<file path="src/rtl/fpusqr_pkg.sv">
// Shared constants and helpers for the FP sqrt/div scheduler.
package fpusqr_pkg;

  localparam int UNITS     = 4;  // rt2_fp engines
  localparam int START_DLY = 3;  // accept -> start_process
  localparam int DATA_DLY  = 5;  // wb grant -> result data select
  localparam int CNT_W     = 3;  // busy counter width, holds UNITS

  typedef logic [UNITS-1:0] uvec_t;

  // Isolate the lowest set bit (two's complement trick).
  function automatic uvec_t onehot_low(uvec_t v);
    return v & (~v + uvec_t'(1));
  endfunction

  // Count set bits of an engine vector.
  function automatic logic [CNT_W-1:0] popcount(uvec_t v);
    logic [CNT_W-1:0] c;
    c = '0;
    for (int i = 0; i < UNITS; i++) c = c + {{(CNT_W-1){1'b0}}, v[i]};
    return c;
  endfunction

endpackage

</file>
<file path="src/rtl/fpusqr_rr_arb.sv">
// N-way round-robin arbiter: search starts at the pointer, pointer moves
// past the winner. A blocked cycle grants nothing and leaves the pointer.
module fpusqr_rr_arb #(
  parameter int N = 4
) (
  input  logic         clk,
  input  logic         rst,
  input  logic [N-1:0] req,
  input  logic         block,
  output logic [N-1:0] gnt
);

  localparam int PW = (N > 1) ? $clog2(N) : 1;

  logic [PW-1:0] ptr, ptr_nxt, idx;
  logic          hit;

  // Rotating priority search from ptr; first requester wins.
  always_comb begin
    gnt     = '0;
    ptr_nxt = ptr;
    hit     = 1'b0;
    idx     = '0;
    if (rst && !block) begin
      for (int k = 0; k < N; k++) begin
        idx = PW'((int'(ptr) + k) % N);
        if (!hit && req[idx]) begin
          hit      = 1'b1;
          gnt[idx] = 1'b1;
          ptr_nxt  = PW'((int'(idx) + 1) % N);
        end
      end
    end
  end

  // Pointer register.
  always_ff @(posedge clk or negedge rst) begin
    if (!rst) ptr <= '0;
    else      ptr <= ptr_nxt;
  end

endmodule

</file>
<file path="src/rtl/fpusqr_sched.sv">
// Issue/retire scheduler for the rt2_fp sqrt/div engines: allocates a free
// engine per accepted op, delays its start pulse, and round-robins finished
// engines onto the shared writeback port.
module fpusqr_sched
  import fpusqr_pkg::*;
(
  input  logic             clk,
  input  logic             rst,
  input  logic             except,
  input  logic             in_req,
  output logic             in_pause,
  output logic             in_grant,
  output logic [UNITS-1:0] in_sel,
  input  logic [UNITS-1:0] unit_rdy,
  output logic [UNITS-1:0] unit_start,
  input  logic [UNITS-1:0] unit_done,
  output logic [UNITS-1:0] unit_out_can,
  input  logic             wb_blocked,
  output logic             wb_en,
  output logic [UNITS-1:0] wb_data_sel,
  output logic [CNT_W-1:0] busy_cnt
);

  uvec_t resv, fired, free;
  uvec_t resv_nxt, fired_nxt, fired_now, clr;
  logic [START_DLY-1:0][UNITS-1:0] st_pipe;
  logic [DATA_DLY-1:0][UNITS-1:0]  ds_pipe;

  // An engine is allocatable only if it reports ready and is not already
  // promised to an op that has not yet pulled rdy low.
  assign free       = unit_rdy & ~resv;
  assign in_pause   = ~|free;
  assign in_grant   = rst & in_req & ~in_pause & ~except;
  assign in_sel     = in_grant ? onehot_low(free) : '0;
  assign unit_start = st_pipe[START_DLY-1];
  assign wb_en      = |unit_out_can;
  assign wb_data_sel = ds_pipe[DATA_DLY-1];

  // Reservation bookkeeping: hold until the engine has been started and has
  // dropped rdy; a flush drops only reservations whose start never fired.
  always_comb begin
    fired_now = fired | unit_start;
    clr       = fired & ~unit_rdy;
    resv_nxt  = (resv | in_sel) & ~clr;
    if (except) resv_nxt = resv_nxt & fired_now;
    fired_nxt = fired_now & resv_nxt;
  end

  // Reservation, start pipeline and busy count registers.
  always_ff @(posedge clk or negedge rst) begin
    if (!rst) begin
      resv     <= '0;
      fired    <= '0;
      st_pipe  <= '0;
      busy_cnt <= '0;
    end else begin
      resv     <= resv_nxt;
      fired    <= fired_nxt;
      busy_cnt <= popcount(~unit_rdy | resv);
      if (except) begin
        st_pipe <= '0;
      end else begin
        st_pipe[0] <= in_sel;
        for (int s = 1; s < START_DLY; s++) st_pipe[s] <= st_pipe[s-1];
      end
    end
  end

  // Result-bus select trails the writeback grant; only reset clears it since
  // a started engine's result is still delivered across a flush.
  always_ff @(posedge clk or negedge rst) begin
    if (!rst) begin
      ds_pipe <= '0;
    end else begin
      ds_pipe[0] <= unit_out_can;
      for (int s = 1; s < DATA_DLY; s++) ds_pipe[s] <= ds_pipe[s-1];
    end
  end

  fpusqr_rr_arb #(.N(UNITS)) u_wb_arb (
    .clk   (clk),
    .rst   (rst),
    .req   (unit_done),
    .block (wb_blocked),
    .gnt   (unit_out_can)
  );

endmodule

</file>
<file path="config.mk">
export PLATFORM = ihp-sg13g2
export DESIGN_NAME = fpusqr_sched
export DESIGN_NICKNAME = d
export VERILOG_FILES = /design/src/rtl/fpusqr_pkg.sv /design/src/rtl/fpusqr_rr_arb.sv /design/src/rtl/fpusqr_sched.sv
export SDC_FILE = /design/constraint.sdc
export NUM_CORES = 1
export LEC_CHECK = 0
export BUFFER_PORTS_ARGS = -buffer_cell sg13g2_buf_2
export CAP_MARGIN = 20
export CORE_MARGIN = 24
export CORE_UTILIZATION = 58
export DETAILED_ROUTE_END_ITERATION = 12
export PLACE_DENSITY = 0.92
export REMOVE_ABC_BUFFERS = 1
export SETUP_SLACK_MARGIN = 0.1
export SLEW_MARGIN = 10
export SYNTH_ARGS = -nofsm -noshare
export SYNTH_HDL_FRONTEND = slang
export SYNTH_HIERARCHICAL = 1
export SYNTH_SLANG_ARGS = --single-unit
</file>
<file path="constraint.sdc">
create_clock -name clk -period 2.97 [get_ports clk]
set_clock_uncertainty 0.15 [all_clocks]
set_input_delay 0.297 -clock clk [delete_from_list [all_inputs] [get_ports clk]]
set_output_delay 0.297 -clock clk [all_outputs]
set_load 0.005 [all_outputs]
</file>
==> run summary, run 1 <==
Metal4 routed WL: 216 µm
Synth area leader: dfrbpq_1
VDD IR max: 0.00131 V
Vias in the first global route: 1227
Die height: 124 µm
Post-synth top flop: dfrbpq_1
HPWL after DPL: 4.37 mm
Max-fanout violation count: 0
Ant diodes: 0
Sequential share of the synthesized area: 66.4%
Critical path fanouts, max: 8
Maximum clock insertion buffer count: 2
RSZ-0062 raised after global routing: no
Least-Margin Pin Slew: 0.293 ns
First-pass GRT wire length: 8.44 mm
Filler cells: 241
Routed vias: 1319
WP data arrival: 1.41 ns
Core Region: 5410 µm²
Vias/cell: 6.31
GR Overflow Total: 0
Status: complete, no violations
Unique cell type count in the Yosys netlist: 29
ANT nets after route: 0
Ports: 35
Final wirelength: 5.44 mm
Initial Util: 61.3%
Pwr dens: 338 nW/µm²
Cts hold-fix bufs: 0
Root Buffer Master: buf_4
Top-count cell post-synth: dfrbpq_1
Synth top area cells: dfrbpq_1 (66%), nor2b_1 (4.1%), o21ai_1 (3.6%)
Pins Over Slew Limit: 0
Sum Neg Setup Slack: 0 ns
Fmax: 0.539 GHz
Die area: 15300 µm²
Synth Register Bits: 45
Max transition margin: 88.3%
Final period util: 62.5%
Final RePlAce weighted congestion: 0.526
Resize count post-CTS: 0
Crit end category: primary output
CTS clock-pin slew for the worst setup and hold paths: 0.04 ns
Largest net degree at the start of global routing: 9
Clock sinks: 45
Share of post-route cells with drive strength above 1: 23.0%
Final hold slack: 0.0455 ns
DRT Metal2 WL: 3.10 mm
Worst Setup Start Kind: flip-flop
Die width: 124 µm
CTS tree: built
I/O Buffers: 34
Htree depth: 3
Pleak: 0.125 µW
Setup Crit Path Kind: flip-flop to primary output
Latest clock arrival within the worst-skew pair: 0.22 ns
Num CTS Buffers: 9
Max Cap Violations: 0
Syn Area/Cell: 20.2 µm²
# DRC: 0
Total track usage: 5.02%
Nets: 221
Final setup fails: 0
Setup Fix Bufs, Post-CTS: 0
Syn Inst Count: 164
Synth Cell Area: 3320 µm²
Fin crit period: 1.85 ns
Critical Path RT: 2.52 ns
Share of the synthesized area in the top cell type: 66.4%
Warnings from Yosys: 4
Final Hold Viols: 0
Metal3 WL: 2.13 mm
Flop2flop setup slack: 1.55 ns
Hold Crit Class: flip-flop to flip-flop
Most frequent cells after synthesis: dfrbpq_1 (45), nor2b_1 (15), o21ai_1 (13), nor2_1 (12), buf_1 (10)
FP Rows: 19
Tapcells: 0
DRT Pass-1 Iters: 4
DR iter-0 viols: 74
Initial antenna violation count: 0
WL per Instance: 26.0 µm
Syn-to-layout area delta: 13.0%
[cell families (layout without fill, tap and decap cells)]
| family | Yosys count | count (layout) | share of synthesized area (%) |
|---|---|---|---|
| multiplexers | 1 | 1 | 0.547 |
| flip-flops | 45 | 45 | 66.4 |
| AO/OA/AOI/OAI | 32 | 32 | 9.84 |
| XOR/XNOR | 3 | 3 | 1.31 |
| buffers and inverters | 21 | 66 | 4.65 |
| AND/OR/NAND/NOR | 62 | 62 | 17.2 |
[worst max-delay path, cell delays in order (launching register included)]
cell      delay [ns]
dfrbpq_1        0.26
buf_1           0.19
inv_1           0.16
o21ai_1         0.08
a22oi_1         0.09
nor3_1          0.18
or4_1           0.15
buf_2           0.07
[state kept, by name (all words and copies together), names as in the netlist]
register and count:
busy_cnt 3, ds_pipe 16, fired 4, resv 4, st_pipe 8, u_wb_arb/ptr 2, unit_start 4, wb_data_sel 4
[final timing paths]
kind,startpoint,endpoint,depth (start not counted)
max reg2reg,u_wb_arb/ptr[1],u_wb_arb/ptr[0],6
min in group asynchronous,rst,busy_cnt[2],1
max in group asynchronous,rst,ds_pipe[0],4
max,u_wb_arb/ptr[1],wb_en,7
min,ds_pipe[4],ds_pipe[8],0
min reg2reg,ds_pipe[4],ds_pipe[8],0
[metrics by stage]
step                      std cells  cell area, µm²  util [%]  worst slack (ns)  total power [µW]
after floorplan                 152            3210         -              1.67               979
after global placement          197            3600      66.5              1.33              1030
after detailed placement        197            3600      66.5              1.26              1040
after CTS                       209            3750      69.3              1.14              1270
after global routing            209            3750      69.3              1.02              1310
final                           209            3750      69.3              1.12              1270
[layout by cell type (no fill, tap or decap), drive strengths merged]
cell type,n
buf,54
dfrbpq,45
nor2b,17
o21ai,13
nor2,13
inv,12
a21oi,8
nor3,6
a21o,5
nand2,5
nand3,5
nand2b,5
a22oi,4
and3,3
and2,2
xnor2,2
a221oi,2
or4,2
or2,2
nand3b,1
nor4,1
xor2,1
mux2,1
[final cells by class]
cell class	count	area, µm²	area share, %
clock inverters	3	16.3	0.436
multi-input cells	98	960	25.6
repair buffers	45	388	10.4
clock buffers	9	131	3.49
inverters	9	49.0	1.31
flip-flops and latches	45	2200	58.8
[power by group]
| part | switching, µW | internal, µW |
|---|---|---|
| Sequential | 18.4 | 874 |
| Combinational | 79.6 | 59.3 |
| Clock | 120 | 114 |
| Total | 218 | 1050 |
[per-layer routing]
| metal | track usage [%] | vias up | part of all wire [%] |
|---|---|---|---|
| Metal1 | - | 670 | - |
| Metal2 | 14.0 | 600 | 57 |
| Metal3 | 6.79 | 49 | 39 |
| Metal4 | 0.240 | 0 | 4.0 |
| Metal5 | 0 | - | 0 |
Power figures use the tool's default switching activity.
==> run 2, diff against run 1 <==
- CORE_UTILIZATION: 58 -> 54
- PLACE_DENSITY: 0.92 -> 0.87
- clock period: 2.97 -> 1.8 ns (I/O delays scaled with it)
==> run 2 against run 1 <==
Net effect:
- sequential share of layout area down 0.90 points
- clock power rose by 64%
- cell count increased by 1.4%
- register-to-register slack worse by 1.1 ns
- sequential power increased by 65%
- non-clock buffer count up 3
- via count down 3.8%
- largest cell class unchanged
- critical path type is now input pin to primary output
- clock-buffer cell count unchanged
==> run summary, run 2 (synthesized netlist as in run 1, its figures left out) <==
Status: complete, no violations
Maximum clock insertion buffer count: 2 (unchanged)
FP Rows: 20 (+1)
Hold Crit Class: input pin to flip-flop
Pleak: 0.152 µW (+21%)
ANT nets after route: 0 (unchanged)
Reg with most FFs: ds_pipe
Most frequent cells in the layout: dfrbpq_1 (45), buf_2 (35), nor2b_1 (15), o21ai_1 (13)
Setup Fix Bufs, Post-CTS: 0 (unchanged)
Final setup fails: 0 (unchanged)
Routed vias: 1269 (-3.8%)
Top Registers: ds_pipe x16, st_pipe x8
Root Buffer Master: buf_4
Largest net degree at the start of global routing: 9 (unchanged)
Fmax: 0.625 GHz
Share of post-route cells with drive strength above 1: 23.6% (+0.62 points)
Vias/cell: 5.99 (-5.2%)
Metal4 routed WL: 128 µm (-41%)
Metal3 WL: 2.17 mm (+2.1%)
Final period util: 88.9%
Max reg flops: 16 (unchanged)
# DRC: 0 (unchanged)
Final RePlAce weighted congestion: 0.525 (-0.11%)
Initial Util: 56.1% (-5.2 points)
Fin crit period: 1.60 ns
Latest clock arrival within the worst-skew pair: 0.22 ns (about the same)
DRT Metal2 WL: 2.71 mm (-12%)
Pwr dens: 547 nW/µm² (+62%)
Htree depth: 3 (unchanged)
Pre-CTS setup slack: 0.419 ns (-0.845 ns)
Worst Setup Start Kind: input pin
First-pass GRT wire length: 7.92 mm (-6.1%)
Syn-to-layout area delta: 14.7%
Commonest non-fill, non-tap cell in the layout: dfrbpq_1
WL per Instance: 23.7 µm (-9.2%)
Sum Neg Setup Slack: 0 ns (unchanged)
Initial antenna violation count: 0 (unchanged)
DR iter-0 viols: 55 (-26%)
Vias in the first global route: 1227 (unchanged)
Tapcells: 0 (unchanged)
Die area: 16000 µm² (+4.5%)
Nets: 224 (+1.4%)
Ant diodes: 0 (unchanged)
Core Region: 5910 µm² (+9.3%)
WP data arrival: 1.27 ns (-0.14 ns)
Clock sinks: 45 (unchanged)
RSZ-0062 raised after global routing: no
HPWL after DPL: 3.86 mm (-11%)
Pins Over Slew Limit: 0 (unchanged)
CTS clock-pin slew for the worst setup and hold paths: 0.04 ns (about the same)
Critical Path RT: 1.47 ns (-1.05 ns)
Die width: 126 µm (+2.2%)
Max transition margin: 88.5% (+0.24 points)
Final wirelength: 5.01 mm (-7.9%)
DRT Pass-1 Iters: 4 (unchanged)
Max Cap Violations: 0 (unchanged)
Critical path fanouts, max: 5 (-3)
Setup Crit Path Kind: input pin to primary output
Max-fanout violation count: 0 (unchanged)
Least-Margin Pin Slew: 0.287 ns (-0.00594 ns)
GR Overflow Total: 0 (unchanged)
Num CTS Buffers: 9 (unchanged)
Ports: 35 (unchanged)
Final Hold Viols: 0 (unchanged)
Total track usage: 4.58% (-0.44 points)
CTS tree: built
Die height: 126 µm (+2.2%)
Final worst slack: 0.200 ns (-0.915 ns)
Total Power: 2080 µW (+65%)
VDD IR max: 0.00228 V (+73%)
I/O Buffers: 34 (unchanged)
Crit end category: primary output
run 2: changes by cell type in the layout (fill, tap and decap cells not counted), sizes merged:
cell	change
dlygate4sd3	+3
run 2: power breakdown:
| group | internal (µW) | switching (µW) |
|---|---|---|
| sequential | 1440 | 27.2 |
| clock | 188 | 196 |
| combinational | 104 | 125 |
run 2: area by class of cell:
cell class | count | area (µm²)
Inverter | 9 | 49.0
Fill cell | 295 | 2110
Clock inverter | 3 | 16.3
Clock buffer | 9 | 131
Sequential cell | 45 | 2200
Timing Repair Buffer | 48 | 439
Multi-Input combinational cell | 98 | 967
run 2: per-layer routing:
| layer | vias up | part of all wire [%] | global-route usage (%) |
|---|---|---|---|
| Metal5 | - | 0 | 0 |
| Metal4 | 0 | 2.6 | 0 |
| Metal3 | 30 | 43 | 7.06 |
| Metal2 | 559 | 54 | 11.8 |
| Metal1 | 680 | - | - |
run 2: timing repair:
item / in CTS / in global routing
setup endpoints to repair: 0 / 2
hold endpoints to repair: 5 / 0
gates resized for setup: 0 / 2
hold buffers: 3 / 0
run 2: worst max-delay path, cell delays in order:
cell and delay [ns]:
dlygate4sd3_1 0.36, buf_2 0.09, nand3b_1 0.23, nor3_2 0.17, and2_1 0.14, buf_2 0.10
run 2: per-stage QoR:
step | instance area [µm²] | cells | hold WS (ns) | util [%]
after floorplan | 3210 | 152 | 0.0336 | -
after global placement | 3600 | 197 | 0.0336 | 60.9
after detailed placement | 3600 | 197 | 0.0342 | 60.9
after CTS | 3800 | 212 | 0.00561 | 64.2
after global routing | 3810 | 212 | 0.0104 | 64.4
final | 3810 | 212 | 0.0167 | 64.4
run 2: path summary, 6_finish.rpt:
kind                                      start         endpoint  slack [ns]  depth (start not counted)
worst max-delay path                     except        in_sel[2]        0.20                          6
worst min-delay path                unit_rdy[3]          resv[3]        0.02                          3
worst max register to register  u_wb_arb/ptr[1]  u_wb_arb/ptr[1]        0.47                          6
worst min register to register      ds_pipe[14]   wb_data_sel[2]        0.04                          0
max in group asynchronous                   rst       ds_pipe[5]        0.82                          4
min in group asynchronous                   rst      busy_cnt[1]        0.04                          1
==> run 3, diff against run 2 <==
- BUFFER_PORTS_ARGS: -buffer_cell sg13g2_buf_2 -> -buffer_cell sg13g2_buf_4
- CTS_CLUSTER_SIZE: not set -> 5
- TNS_END_PERCENT: not set -> 10
==> run 3 against run 2 <==
Net effect:
- via count up 2.8%
- global-route usage is 0.33 points higher
- non-clock buffer count fell by 1
- sequential share of layout area decreased by 2.3 points
- cell area rose by 4.2%
- total power up 1.7%
- hold slack improved by 0.0014 ns
- sequential power barely moved
- critical path type is now flip-flop to primary output
- largest cell class unchanged
==> run summary, run 3 (synthesized netlist as in run 1, its figures left out) <==
Status: complete, no violations
FP Rows: 20 (unchanged)
Share of post-route cells with drive strength above 1: 23.7% (+0.11 points)
First-pass GRT wire length: 8.58 mm (+8.3%)
VDD IR max: 0.00211 V (-7.3%)
HPWL after DPL: 4.21 mm (+8.9%)
Setup Fix Bufs, Post-CTS: 0 (unchanged)
Latest clock arrival within the worst-skew pair: 0.22 ns (about the same)
Total track usage: 4.90% (+0.33 points)
Pleak: 0.150 µW (-1.4%)
Area of the multi-input gates: 967 µm² (unchanged)
Max-fanout violation count: 0 (unchanged)
Most frequent cells in the layout: dfrbpq_1 (45), buf_4 (43), nor2b_1 (15), o21ai_1 (13)
Register area: 2200 µm² (unchanged)
Ant diodes: 0 (unchanged)
Critical Path, Cell by Cell: inv_1 -> o21ai_1 -> a22oi_1 -> nor3_2 -> or4_1 -> buf_4
Syn-to-layout area delta: 19.5%
Pins Over Slew Limit: 0 (unchanged)
Pwr dens: 534 nW/µm² (-2.4%)
Maximum clock insertion buffer count: 2 (unchanged)
Max reg flops: 16 (unchanged)
Critical path fanouts, max: 8 (+3)
Die area: 16000 µm² (unchanged)
RSZ-0062 raised after global routing: no
Top Registers: ds_pipe x16, st_pipe x8
Final Hold Viols: 0 (unchanged)
Crit end category: primary output
Core Region: 5910 µm² (unchanged)
Vias in the first global route: 1295 (+5.5%)
Reg with most FFs: ds_pipe
Tapcells: 0 (unchanged)
Filler cells: 264 (-11%)
Sum Neg Setup Slack: 0 ns (unchanged)
Fin util: 67.1% (+2.7 points)
Routed vias: 1304 (+2.8%)
Initial antenna violation count: 0 (unchanged)
Placed cell count: 198 (+0.51%)
Final period util: 87.7% (-1.3 points)
Worst Setup Start Kind: flip-flop
Die height: 126 µm (unchanged)
Non-Filler Instances: 211 (-0.47%)
Ports: 35 (unchanged)
I/O Buffers: 34 (unchanged)
DRT Pass-1 Iters: 4 (unchanged)
Max transition margin: 87.7% (-0.83 points)
WP data arrival: 1.25 ns (-0.02 ns)
CTS clock-pin slew for the worst setup and hold paths: 0.04 ns (about the same)
Largest net degree at the start of global routing: 9 (unchanged)
Hold Crit Class: input pin to asynchronous set/reset pin
Htree depth: 3 (unchanged)
Final hold slack: 0.0182 ns (+0.00141 ns)
WL per Instance: 25.8 µm (+9.0%)
Final wirelength: 5.44 mm (+8.5%)
CTS tree: built
Worst path max stage delay: 0.25 ns (-0.11 ns)
Clock sinks: 45 (unchanged)
Vias/cell: 6.18 (+3.2%)
Num CTS Buffers: 9 (unchanged)
# DRC: 0 (unchanged)
Root Buffer Master: buf_4
Critical Path RT: 1.47 ns (about the same)
Setup Crit Path Kind: flip-flop to primary output
DR iter-0 viols: 48 (-13%)
Crit path max-delay family: simple AND/OR/NAND/NOR gates
Max Cap Violations: 0 (unchanged)
Fmax: 0.634 GHz (+1.4%)
GR Overflow Total: 0 (unchanged)
Nets: 223 (-0.45%)
Die width: 126 µm (unchanged)
Initial Util: 56.1% (unchanged)
ANT nets after route: 0 (unchanged)
CP bufs+invs: 2 (-1)
Commonest non-fill, non-tap cell in the layout: dfrbpq_1
CP max-delay cell: dfrbpq_1
Final setup fails: 0 (unchanged)
Least-Margin Pin Slew: 0.308 ns (+0.0207 ns)
Final RePlAce weighted congestion: 0.576 (+9.7%)
Fin crit period: 1.58 ns (-0.0226 ns)
==> run 3: cell types whose count changed in the layout (fill, tap and decap cells not counted), sizes merged <==
cell         previous run  this run
dlygate4sd3             3         1
buf                    54        55
==> run 3: cell type report <==
cell class,count,area share [%]
clock buffer,9,3.29
multi-input combinational,98,24.4
timing repair buffer,47,15.1
inverter,9,1.24
clock inverter,3,0.412
sequential,45,55.6
==> run 3: where the power goes <==
group | total [µW] | switching (µW) | internal, µW
Sequential | 1470 | 30.1 | 1440
Combinational | 258 | 137 | 121
Clock | 389 | 200 | 188
Total | 2120 | 367 | 1750
==> run 3: metal layers <==
| layer | vias to the layer above | wire length [µm] | share of wire (%) | GRT usage (%) |
|---|---|---|---|---|
| Metal1 | 680 | - | - | - |
| Metal2 | 571 | 3050 | 56 | 13.3 |
| Metal3 | 53 | 2150 | 39 | 7.04 |
| Metal4 | 0 | 241 | 4.4 | 0 |
| Metal5 | - | 0 | 0 | 0 |
==> run 3: metrics by stage <==
| step | worst slack, ns | power [µW] | area, µm² |
|---|---|---|---|
| detailed placement | 0.429 | 1740 | 3790 |
| global placement | 0.470 | 1720 | 3790 |
| global route | 0.119 | 2200 | 3970 |
| finish | 0.222 | 2120 | 3970 |
| floorplan | 0.643 | 1610 | 3210 |
| CTS | 0.176 | 2120 | 3960 |
==> run 3: worst paths after layout <==
path / from / end / slack (ns) / depth (start not counted)
max: u_wb_arb/ptr[0] / wb_en / 0.22 / 6
min: rst / busy_cnt[1] / 0.02 / 1
max reg2reg: u_wb_arb/ptr[1] / u_wb_arb/ptr[0] / 0.45 / 6
min reg2reg: ds_pipe[7] / ds_pipe[11] / 0.04 / 0
max in group asynchronous: rst / ds_pipe[6] / 0.79 / 4
min in group clk: unit_done[2] / ds_pipe[2] / 0.02 / 3
==> run 3: repair_timing <==
| item | 4_1_cts | 5_1_grt |
|---|---|---|
| resized for setup | 0 | 2 |
| hold buffers | 1 | 0 |
| hold endpoints to repair | 1 | 0 |
| setup endpoints to repair | 0 | 1 |
